$ cat config.mk
export PLATFORM = ihp-sg13g2
export DESIGN_NAME = fifo_switch_arbiter
export DESIGN_NICKNAME = d
export VERILOG_FILES = /design/src/rtl/fifo_switch_arbiter.sv
export SDC_FILE = /design/constraint.sdc
export NUM_CORES = 1
export LEC_CHECK = 0
export BUFFER_PORTS_ARGS = -buffer_cell sg13g2_buf_2
export CAP_MARGIN = 15
export CORE_MARGIN = 20
export CORE_UTILIZATION = 46
export CTS_CLUSTER_DIAMETER = 150
export DETAILED_ROUTE_END_ITERATION = 12
export GPL_ROUTABILITY_DRIVEN = 0
export HOLD_SLACK_MARGIN = 0.05
export PLACE_DENSITY = 0.93
export REMOVE_ABC_BUFFERS = 1
export SLEW_MARGIN = 20
export SYNTH_ARGS = -nofsm -noshare
export SYNTH_HDL_FRONTEND = slang
export SYNTH_SLANG_ARGS = --single-unit
$ cat constraint.sdc
create_clock -name clk -period 1.9 [get_ports clk]
set_input_delay 0.475 -clock clk [delete_from_list [all_inputs] [get_ports clk]]
set_output_delay 0.475 -clock clk [all_outputs]
set_load 0.01 [all_outputs]
$ cat src/rtl/fifo_switch_arbiter.sv
// fifo_switch_arbiter
// Moves one word per cycle from a non-empty input FIFO (0..3) to the output
// FIFO (4..7) named by the word's two top bits. Any almost-full output stalls
// every transfer. Pops are combinational; push/data/grant are registered.
//
// Build option: define ROUND_ROBIN_EN for rotating priority (pointer register,
// reset 0, advanced to winner+1 after each grant). Without it priority is
// fixed 0 > 1 > 2 > 3 and no pointer register exists.
module fifo_switch_arbiter #(
  parameter int DATA_W = 10
) (
  input  logic              clk,
  input  logic              reset,
  input  logic              enable,
  input  logic [3:0]        empty_in,
  input  logic [DATA_W-1:0] data_in0,
  input  logic [DATA_W-1:0] data_in1,
  input  logic [DATA_W-1:0] data_in2,
  input  logic [DATA_W-1:0] data_in3,
  input  logic [3:0]        almost_full_out,
  output logic [3:0]        pop_in,
  output logic [3:0]        push_out,
  output logic [DATA_W-1:0] data_out,
  output logic [1:0]        grant_idx,
  output logic [1:0]        state
);

  localparam logic [1:0] IDLE  = 2'b00;
  localparam logic [1:0] XFER  = 2'b01;
  localparam logic [1:0] STALL = 2'b10;

  logic [1:0]        state_q, state_d;
  logic [3:0]        push_q;
  logic [DATA_W-1:0] data_q;
  logic [1:0]        grant_q;

  logic              stall;
  logic [3:0]        req;
  logic              any_req;
  logic [DATA_W-1:0] din [4];
  logic [1:0]        base;
  logic [1:0]        idx;
  logic              win_valid;
  logic [1:0]        win_idx;
  logic              grant;
  logic [DATA_W-1:0] win_data;
  logic [3:0]        dest_onehot;

  assign din[0] = data_in0;
  assign din[1] = data_in1;
  assign din[2] = data_in2;
  assign din[3] = data_in3;

  // Stall is global: one almost-full output blocks every input (head-of-line).
  assign stall   = |almost_full_out;
  assign req     = ~empty_in & {4{enable}};
  assign any_req = |req;

`ifdef ROUND_ROBIN_EN
  logic [1:0] ptr_q, ptr_d;

  assign base = ptr_q;

  // Pointer moves past the winner only when a word actually leaves.
  always_comb begin
    ptr_d = ptr_q;
    if (grant) ptr_d = win_idx + 2'd1;
  end

  // Rotating-priority pointer register.
  always_ff @(posedge clk) begin
    if (reset) ptr_q <= 2'd0;
    else       ptr_q <= ptr_d;
  end
`else
  assign base = 2'd0;
`endif

  // Priority search starting at base, wrapping modulo 4.
  always_comb begin
    // NOTE: every combinational output gets a default first so no path leaves
    // it unassigned and a latch is never inferred.
    win_valid = 1'b0;
    win_idx   = 2'd0;
    idx       = 2'd0;
    for (int i = 0; i < 4; i++) begin
      idx = base + i[1:0];
      if (!win_valid && req[idx]) begin
        win_valid = 1'b1;
        win_idx   = idx;
      end
    end
  end

  // Grant comes straight from current req/stall so the first pop is same-cycle.
  assign grant       = win_valid & ~stall & ~reset;
  assign pop_in      = grant ? (4'b0001 << win_idx) : 4'b0000;
  assign win_data    = din[win_idx];
  assign dest_onehot = 4'b0001 << win_data[DATA_W-1 -: 2];

  // Next state from the current-cycle request and stall conditions.
  always_comb begin
    state_d = state_q;
    case (state_q)
      IDLE, XFER: begin
        if (!any_req)    state_d = IDLE;
        else if (!stall) state_d = XFER;
        else             state_d = STALL;
      end
      STALL: begin
        if (!stall) state_d = any_req ? XFER : IDLE;
      end
      default: state_d = IDLE;
    endcase
  end

  // Registered push path: a word popped this cycle is pushed on the next edge,
  // even if enable drops or reset rises in that next cycle.
  always_ff @(posedge clk) begin
    // NOTE: sequential state uses non-blocking assignments so every register
    // samples pre-edge values regardless of statement order.
    if (reset) begin
      state_q <= IDLE;
      push_q  <= 4'b0000;
      data_q  <= '0;
      grant_q <= 2'd0;
    end else begin
      state_q <= state_d;
      push_q  <= grant ? dest_onehot : 4'b0000;
      if (grant) begin
        data_q  <= win_data;
        grant_q <= win_idx;
      end
    end
  end

  assign push_out  = push_q;
  assign data_out  = data_q;
  assign grant_idx = grant_q;
  assign state     = state_q;

endmodule

==> results.json, run 1 <==
{
  "synthDistinctLibCells": 25,
  "htreeDepth": 2,
  "die_area_um2": 11400,
  "clockRootBuffer": "buf_2",
  "clock-sinks": 18,
  "power_uw": 758,
  "startpoint_type": "input pin",
  "syn-cell-area_um2": 2040,
  "wl_mm": 5.40,
  "r2r_start": "state[1]$_SDFFE_PP0P_",
  "period_share_pct": 91.7,
  "clk_latency_ps": 190,
  "setup.worst_path.end_class": "primary output",
  "cp_data_arrival_time_ps": 1270,
  "post-place-cells": 226,
  "grt_overflow": 0,
  "dp_hpwl_mm": 4.63,
  "final_cell_area_um2": 2870,
  "wl_per_cell_um": 23.2,
  "die_h_um": 107,
  "p_clk_share_pct": 18.7,
  "drc": 0,
  "core_um2": 4010,
  "yosysWarnings": 1,
  "rsz0062_at_grt": "false",
  "finalNetCount": 284,
  "worstSetupPathType": "in2out",
  "p_int_uw": 623,
  "dr.pass1.iters": 4,
  "ys_ff_latch": 18,
  "p_switching_uw": 135,
  "grt_usage_pct": 6.78,
  "clock_path_buffers": 2,
  "crit_start": "almost_full_out[2]",
  "taps": 0,
  "utilization_pct": 71.7,
  "p_sw_share_pct": 17.8,
  "seq_power_share_pct": 68.2,
  "pwr-share-comb_pct": 13.0,
  "finalNonFillerCells": 233,
  "hold_viol": 0,
  "drv_fanout": 0,
  "finalSetupViolations": 0,
  "hold_class": "reg2reg",
  "io_buffers": 72,
  "n_antenna_cell": 0,
  "viasPerCell": 5.01,
  "fin_setup_tns_ps": 0,
  "placed_area_um2": 2810,
  "clk_pin_slew_ps": 50,
  "cts_buffers": 5,
  "power_density_nw_per_um2": 264,
  "dr.first_iter.drc_count": 53,
  "ir_drop_mv": 2.10,
  "fill_cells": 213,
  "status": "complete, no violations",
  "rows": 16,
  "multiInputGateArea_um2": 1070,
  "cp_max_fo": 4,
  "vias": 1168,
  "syn2layout_area_growth_pct": 40.5,
  "grt_max_degree": 9,
  "final-seq-area_um2": 882,
  "slew_viol_final": 0,
  "tightestPinTransition_ps": 212,
  "grt_pass1_wl_mm": 8.16,
  "drive_gt1_share_pct": 35.2,
  "pin_count": 73,
  "start_util_pct": 51.0,
  "hold_start": "data_out[7]$_SDFFE_PP0P_",
  "maxCapViolCount": 0,
  "syn_inst": 134,
  "period_needed_ps": 1740,
  "grt_pass1_vias": 1243,
  "antenna_found_initial": 0,
  "worst_clock_skew_ps": 0.0822,
  "fmax_ghz": 0.574,
  "cts_hold_buffers": 0,
  "cts_tree": "built",
  "antenna_left": 0,
  "syn_avg_cell_area_um2": 15.3,
  "yosysSeqAreaShare_pct": 43.1,
  "required_ps": 1420,
  "power_leakage_uw": 0.0826,
  "slew_headroom_pct": 91.5,
  "die_w_um": 107
}
-- cells in the final DEF, fill, tap and decap left out --
cell	instances
dfrbpq_1	18
or2_1	2
or2_2	1
and3_1	3
mux2_1	9
a21oi_1	5
nand2b_1	3
a21o_1	12
tiehi	18
or3_2	1
buf_2	78
nor2_2	1
nor3_1	3
nor4_2	1
o21ai_1	18
nor2b_1	2
and2_1	2
buf_1	9
nand2_1	26
a22oi_1	2
nand4_1	1
nor2_1	11
nand3_1	2
inv_1	3
nor4_1	2
-- flip-flops by register name (all words and copies together) (netlist names) --
| name | cells |
|---|---|
| state | 2 |
| push_out | 4 |
| grant_idx | 2 |
| data_out | 10 |
-- worst paths after layout --
path                            cells past startpoint                  endpoint  slack, ps
worst max-delay path                                7                 pop_in[3]        160
worst min-delay path                                2  data_out[7]$_SDFFE_PP0P_        290
worst max register to register                      2     state[1]$_SDFFE_PP0P_       1310
worst min register to register                      2  data_out[7]$_SDFFE_PP0P_        290
-- synthesized netlist by cell type --
| master | number | share of area, % |
|---|---|---|
| nor3_1 | 3 | 1.3 |
| a21oi_1 | 5 | 2.2 |
| buf_4 | 1 | 0.71 |
| a21o_1 | 12 | 7.5 |
| nor2_1 | 12 | 4.3 |
| mux2_1 | 9 | 8.0 |
| or3_2 | 1 | 0.71 |
| inv_1 | 1 | 0.27 |
| nor4_1 | 2 | 1.1 |
| nor4_2 | 1 | 1.1 |
| a22oi_1 | 2 | 1.1 |
| nand2b_1 | 3 | 1.3 |
| tiehi | 1 | 0.35 |
| dfrbpq_1 | 18 | 43 |
| nand4_1 | 1 | 0.53 |
| o21ai_1 | 18 | 8.0 |
| or2_2 | 1 | 0.53 |
| and3_1 | 3 | 1.9 |
| and2_1 | 2 | 0.89 |
| buf_2 | 5 | 2.2 |
| nand2_1 | 26 | 9.2 |
| nor2b_1 | 2 | 0.89 |
| nand3_1 | 2 | 0.89 |
| buf_8 | 1 | 1.2 |
| or2_1 | 2 | 0.89 |
-- power by group through the flow --
stage,Sequential [uW],Combinational (uW),Clock (uW)
final,517,98.9,142
after global placement,526,95.8,0
after detailed placement,526,97.3,0
after floorplan,527,44.0,0
after global routing,516,109,164
after CTS,517,97.8,147
-- per-stage QoR --
step	hold slack [ps]	setup slack [ps]
after floorplan	288	212
after global placement	272	138
after detailed placement	278	103
after CTS	295	102
after global routing	315	25.3
final	290	157
-- critical path: stages --
cell and delay [ps]:
buf_2 60, nor4_2 150, nand3_1 160, nor2_2 110, nand2_1 90, nor3_1 110
buf_2 110
-- layout make-up --
type	instances	share of cell area, %
Timing Repair Buffer	82	25.3
Sequential cell	18	30.7
Multi-Input combinational cell	107	37.3
Clock buffer	5	1.58
Tie cell	18	4.55
Inverter	1	0.190
Clock inverter	2	0.379
-- metal layers --
metal / GRT usage [%] / routed length (um) / vias to the layer above
Metal4: 0 / 25 / 0
Metal1: - / - / 657
Metal2: 19.0 / 3310 / 501
Metal5: 0 / 0 / -
Metal3: 9.37 / 2060 / 10
-- repair_timing --
| action | CTS | global route |
|---|---|---|
| setup endpoints to repair | 0 | 2 |
| setup buffers | 0 | 0 |
| resized for setup | 0 | 1 |
-- kinds of logic (layout without fill, tap and decap cells) --
| kind of cell | after synthesis | in the layout | share of synthesized area [%] |
|---|---|---|---|
| AOI/OAI and AO/OA | 37 | 37 | 18.7 |
| buffers and inverters | 8 | 90 | 4.35 |
| DFF | 18 | 18 | 43.1 |
| muxes | 9 | 9 | 7.99 |
| other | 1 | 18 | 0.355 |
| and+or+nand+nor | 61 | 61 | 25.5 |
(Power assumes the default switching activity.)
==> inputs of run 2 (changes only) <==
--- a/config.mk
+++ b/config.mk
@@ -5,15 +5,17 @@
 export SDC_FILE = /design/constraint.sdc
 export NUM_CORES = 1
 export LEC_CHECK = 0
+export ABC_AREA = 1
 export BUFFER_PORTS_ARGS = -buffer_cell sg13g2_buf_2
 export CAP_MARGIN = 15
+export CORE_ASPECT_RATIO = 1.5
 export CORE_MARGIN = 20
-export CORE_UTILIZATION = 46
+export CORE_UTILIZATION = 40
 export CTS_CLUSTER_DIAMETER = 150
 export DETAILED_ROUTE_END_ITERATION = 12
 export GPL_ROUTABILITY_DRIVEN = 0
 export HOLD_SLACK_MARGIN = 0.05
-export PLACE_DENSITY = 0.93
+export PLACE_DENSITY = 0.81
 export REMOVE_ABC_BUFFERS = 1
 export SLEW_MARGIN = 20
 export SYNTH_ARGS = -nofsm -noshare
==> run 2 against run 1 <==
Synthesized cell count up 45%. Cell area is 11% higher. Sequential power about the same. Global-route usage fell by 0.33 points. Clock-buffer cell count unchanged. Routed wire length rose by 12%. Clock skew up 3.6 ps. Synthesized area up 13%.
==> results.json, run 2 <==
{
  "status": "complete, no violations",
  "hold_viol": 0,
  "rows": 23,
  "htreeDepth": 2,
  "clockRootBuffer": "buf_4",
  "n_antenna_cell": 0,
  "path_common_cell": "buf_2",
  "clock_path_buffers": 2,
  "synthFlopType": "dfrbpq_1",
  "dp_hpwl_mm": 5.16,
  "final_cell_mix": "nand2_1, buf_2, nor2b_1",
  "grt_pass1_vias": 1368,
  "period_share_pct": 88.4,
  "worstSetupPathType": "in2out",
  "power_density_nw_per_um2": 260,
  "pin_count": 73,
  "synth_commonest_cells": "nand2_1, nor2b_1, nand3_1",
  "required_ps": 1420,
  "metal3_length_mm": 2.31,
  "drive_gt1_share_pct": 28.0,
  "synth.largest_area_cell": "dfrbpq_1",
  "postCtsSetupRepairBufs": 0,
  "grt_max_degree": 9,
  "period_needed_ps": 1680,
  "crit_family": "simple AND/OR/NAND/NOR gates",
  "antenna_found_initial": 0,
  "maxCapViolCount": 0,
  "pwr-share-comb_pct": 13.2,
  "die_w_um": 102,
  "die_h_um": 133,
  "clk_pin_slew_ps": 40,
  "p_clk_share_pct": 23.8,
  "slew_viol_final": 0,
  "yosysWarnings": 1,
  "start_util_pct": 43.1,
  "cp_data_arrival_time_ps": 1200,
  "pre_cts_ws_ps": 214,
  "synth.top_cell.area_share_pct": 38.0,
  "worstPathCellList": "buf_2, nor2b_2, nand2_1, nand2_2, nor3_2, inv_1, nor2_1, buf_2",
  "p_switching_uw": 148,
  "dr.first_iter.drc_count": 71,
  "synthTopCellsByArea": "dfrbpq_1, nand2_1, nor2b_1",
  "cts_hold_buffers": 0,
  "ir_drop_mv": 5.99,
  "cp_max_fo": 8,
  "fill_cells": 347,
  "crit_buf_inv": 3,
  "clk_latency_ps": 190,
  "syn-cell-area_um2": 2320,
  "finalNetCount": 344,
  "drv_fanout": 0,
  "viasPerCell": 4.76,
  "vias": 1396,
  "core_um2": 5380,
  "wl_per_cell_um": 20.7,
  "clock-sinks": 18,
  "p_sw_share_pct": 18.0,
  "seq_power_share_pct": 63.0,
  "hold_class": "reg2reg",
  "grt_overflow": 0,
  "wl_mm": 6.07,
  "taps": 0,
  "cts_resized": 0,
  "p_int_uw": 676,
  "worst_clock_skew_ps": 3.71,
  "finalSetupViolations": 0,
  "setup.worst_path.end_class": "primary output",
  "die_area_um2": 13600,
  "rsz0062_at_grt": "false",
  "slew_headroom_pct": 91.3,
  "yosysSeqAreaShare_pct": 38.0,
  "ys_ff_latch": 18,
  "antenna_left": 0,
  "max_stage_delay_ps": 160,
  "fmax_ghz": 0.595,
  "fin_setup_tns_ps": 0,
  "largest_reg_flops": 10,
  "timing.final.ws_setup_ps": 220,
  "grt_pass1_wl_mm": 9.28,
  "power_leakage_uw": 0.145,
  "cts_tree": "built",
  "syn2layout_area_growth_pct": 36.8,
  "routed-wl-metal4_um": 110,
  "tightestPinTransition_ps": 219,
  "syn_avg_cell_area_um2": 12.0,
  "cts_buffers": 5,
  "startpoint_type": "input pin",
  "dr.pass1.iters": 4,
  "yosysMostFrequentCell": "nand2_1",
  "crit_slowest_cell": "inv_1",
  "synthDistinctLibCells": 17,
  "grt_usage_pct": 6.44,
  "io_buffers": 72,
  "drc": 0,
  "syn_inst": 194,
  "drt-metal2-wl_mm": 3.64
}
==> run 2: cell types whose count changed in the layout (fill, tap and decap cells not counted), sizes merged, moves of 4 or more <==
| cell | before | now |
|---|---|---|
| nor2b | 2 | 38 |
| nand2 | 26 | 75 |
| inv | 3 | 9 |
| a21o | 12 | 0 |
| mux2 | 9 | 0 |
| nand3 | 2 | 19 |
| o21ai | 18 | 3 |
| nor2 | 12 | 16 |
==> run 2: logic make-up after synthesis <==
| group | share of synthesized area [%] |
|---|---|
| flops | 38.0 |
| other cells | 0.313 |
| compound gates | 2.74 |
| simple gates | 53.0 |
| buf+inv | 5.94 |
==> run 2: layer usage <==
layer	part of all wire, %	vias to the layer above	track usage [%]
Metal1	-	791	-
Metal2	60	578	18.5
Metal3	38	27	8.68
Metal4	1.8	0	0
Metal5	0	-	0
==> run 2: power groups by stage <==
stage                     combinational [uW]  sequential [uW]  clock (uW)
final                                    109              519         196
after global routing                     122              519         220
after CTS                                109              519         202
after detailed placement                 108              526           0
after global placement                   107              525           0
after floorplan                         55.5              526           0
==> run 2: stage by stage <==
stage / util (%) / area [um^2] / instances / power (uW) / hold slack, ps
CTS: 59.0 / 3180 / 293 / 830 / 292
finish: 59.0 / 3180 / 293 / 824 / 287
global placement: 57.4 / 3090 / 286 / 632 / 277
detailed placement: 57.4 / 3090 / 286 / 634 / 279
floorplan: - / 2340 / 201 / 582 / 291
global route: 59.0 / 3180 / 293 / 860 / 317
==> run 2: layout make-up <==
type                            count  area [um^2]  share of cell area (%)
Multi-Input combinational cell    158         1290                    40.7
Sequential cell                    18          882                    27.8
Timing Repair Buffer               85          748                    23.5
Tie cell                           18          131                    4.11
Clock buffer                        5         72.6                    2.29
Inverter                            7         38.1                    1.20
Clock inverter                      2         10.9                   0.343
==> run 2: worst min-delay path, cell delays in order, from the launching register on <==
cell,delay [ps]
dfrbpq_1,180
inv_1,30
a21oi_1,50
==> run 2: path summary, 6_finish.rpt <==
path	from	endpoint	slack (ps)	depth (start not counted)
worst max-delay path	empty_in[0]	pop_in[2]	220	8
worst min-delay path	grant_idx[0]$_SDFFE_PP0P_	grant_idx[0]$_SDFFE_PP0P_	290	2
worst max register to register	state[1]$_SDFFE_PP0P_	state[1]$_SDFFE_PP0P_	1380	3
worst min register to register	grant_idx[0]$_SDFFE_PP0P_	grant_idx[0]$_SDFFE_PP0P_	290	2
==> inputs of run 3 (changes only) <==
--- a/config.mk
+++ b/config.mk
@@ -14,6 +14,7 @@
 export CTS_CLUSTER_DIAMETER = 150
 export DETAILED_ROUTE_END_ITERATION = 12
 export GPL_ROUTABILITY_DRIVEN = 0
+export GPL_TIMING_DRIVEN = 0
 export HOLD_SLACK_MARGIN = 0.05
 export PLACE_DENSITY = 0.81
 export REMOVE_ABC_BUFFERS = 1
==> run 3 against run 2 <==
Fmax is 8.8% lower. Largest power group unchanged. First-iteration DRC count is 2.8% lower. Critical path type unchanged. Highest routed layer unchanged. Largest cell class unchanged. Clock skew is 3.1 ps higher.
==> results.json, run 3 (synthesis gave the netlist of run 2 again) <==
{
  "dp_hpwl_mm": 5.26,
  "ir_drop_mv": 8.00,
  "timing.final.ws_setup_ps": 57.4,
  "hold_class": "reg2reg",
  "antenna_left": 0,
  "maxCapViolCount": 0,
  "grt_pass1_wl_mm": 9.37,
  "drv_fanout": 0,
  "wl_mm": 6.30,
  "clockRootBuffer": "buf_4",
  "cts_tree": "built",
  "antenna_found_initial": 0,
  "status": "complete, no violations",
  "finalNetCount": 349,
  "clock_path_buffers": 2,
  "finalSetupViolations": 0,
  "wl_per_cell_um": 21.2,
  "largest_reg_flops": 10,
  "pre_cts_ws_ps": -122,
  "pin_count": 73,
  "power_leakage_uw": 0.145,
  "clock-sinks": 18,
  "grt_usage_pct": 6.57,
  "grt_max_degree": 9,
  "hold_viol": 0,
  "syn2layout_area_growth_pct": 39.2,
  "finalNonFillerCells": 298,
  "clk_latency_ps": 190,
  "die_area_um2": 13600,
  "setup.worst_path.end_class": "primary output",
  "cp_data_arrival_time_ps": 1370,
  "metal3_length_mm": 2.53,
  "drc": 0,
  "cp_max_fo": 8,
  "final_cell_mix": "buf_2, nand2_1, nor2b_1",
  "dr.first_iter.drc_count": 69,
  "drt-metal2-wl_mm": 3.63,
  "drive_gt1_share_pct": 28.9,
  "layout_commonest_cell": "buf_2",
  "power_density_nw_per_um2": 255,
  "slew_headroom_pct": 92.9,
  "viasPerCell": 4.75,
  "slew_viol_final": 0,
  "period_share_pct": 97.0,
  "fin_setup_tns_ps": 0,
  "power_uw": 822,
  "io_buffers": 72,
  "rsz0062_at_grt": "false",
  "cts_buffers": 5,
  "fill_cells": 339,
  "fmax_ghz": 0.543,
  "taps": 0,
  "htreeDepth": 2,
  "n_antenna_cell": 0,
  "startpoint_type": "input pin",
  "worstSetupPathType": "in2out",
  "rows": 23,
  "routed-wl-metal4_um": 147,
  "core_um2": 5380,
  "start_util_pct": 43.1,
  "tightestPinTransition_ps": 177,
  "vias": 1415,
  "period_needed_ps": 1840,
  "holdWs_ps": 284,
  "r2r_setup_slack_ps": 1390,
  "required_ps": 1420,
  "grt_pass1_vias": 1425,
  "die_w_um": 102,
  "worst_clock_skew_ps": 6.77,
  "dr.max_layer_used": "Metal4",
  "grt_overflow": 0,
  "clk_pin_slew_ps": 40,
  "dr.pass1.iters": 4,
  "post-place-cells": 291,
  "die_h_um": 133
}
[run 3: cell count changes in the layout (fill, tap and decap cells not counted), sizes merged]
cell,previous run,this run
buf,90,95
[run 3: final timing paths]
check | startpoint | end | cells after the start
min | grant_idx[0]$_SDFFE_PP0P_ | grant_idx[0]$_SDFFE_PP0P_ | 2
max reg2reg | state[0]$_SDFFE_PP0P_ | state[1]$_SDFFE_PP0P_ | 3
max | empty_in[0] | pop_in[3] | 10
min reg2reg | grant_idx[0]$_SDFFE_PP0P_ | grant_idx[0]$_SDFFE_PP0P_ | 2
[run 3: per-stage QoR]
stage	area (um^2)	util, %
2_1_floorplan	2340	-
3_3_place_gp	3000	55.7
3_5_place_dp	3130	58.1
4_1_cts	3220	59.8
5_1_grt	3230	60.0
6_report	3230	60.0
[run 3: metal layers]
layer / vias up / global-route usage (%)
Metal4: 0 / 0
Metal2: 588 / 18.7
Metal5: - / 0
Metal1: 803 / -
Metal3: 24 / 9.02
[run 3: final cells by class]
type                            count  area, um^2  share of cell area (%)
Sequential cell                    18         882                    27.3
Inverter                            7        38.1                    1.18
Multi-Input combinational cell    158        1290                    40.1
Clock inverter                      2        10.9                   0.337
Tie cell                           18         131                    4.04
Clock buffer                        5        72.6                    2.25
Timing Repair Buffer               90         802                    24.8
[run 3: timing repair]
item                       4_1_cts  5_1_grt
hold buffers                     0        0
setup buffers                    0        0
resized for setup                3        3
setup endpoints to repair        3        3
[run 3: critical path, cell delays in order]
cell	delay, ps
buf_2	70
nor2b_2	90
nand2_1	40
nand2_2	70
nor3_2	100
buf_4	150
inv_1	80
buf_4	120
nor2_1	70
buf_2	100
[run 3: report_power, final]
part	internal [uW]	switching, uW
logic	60.7	52.3
registers	518	1.59
clock network	99.8	89.9
total	678	144
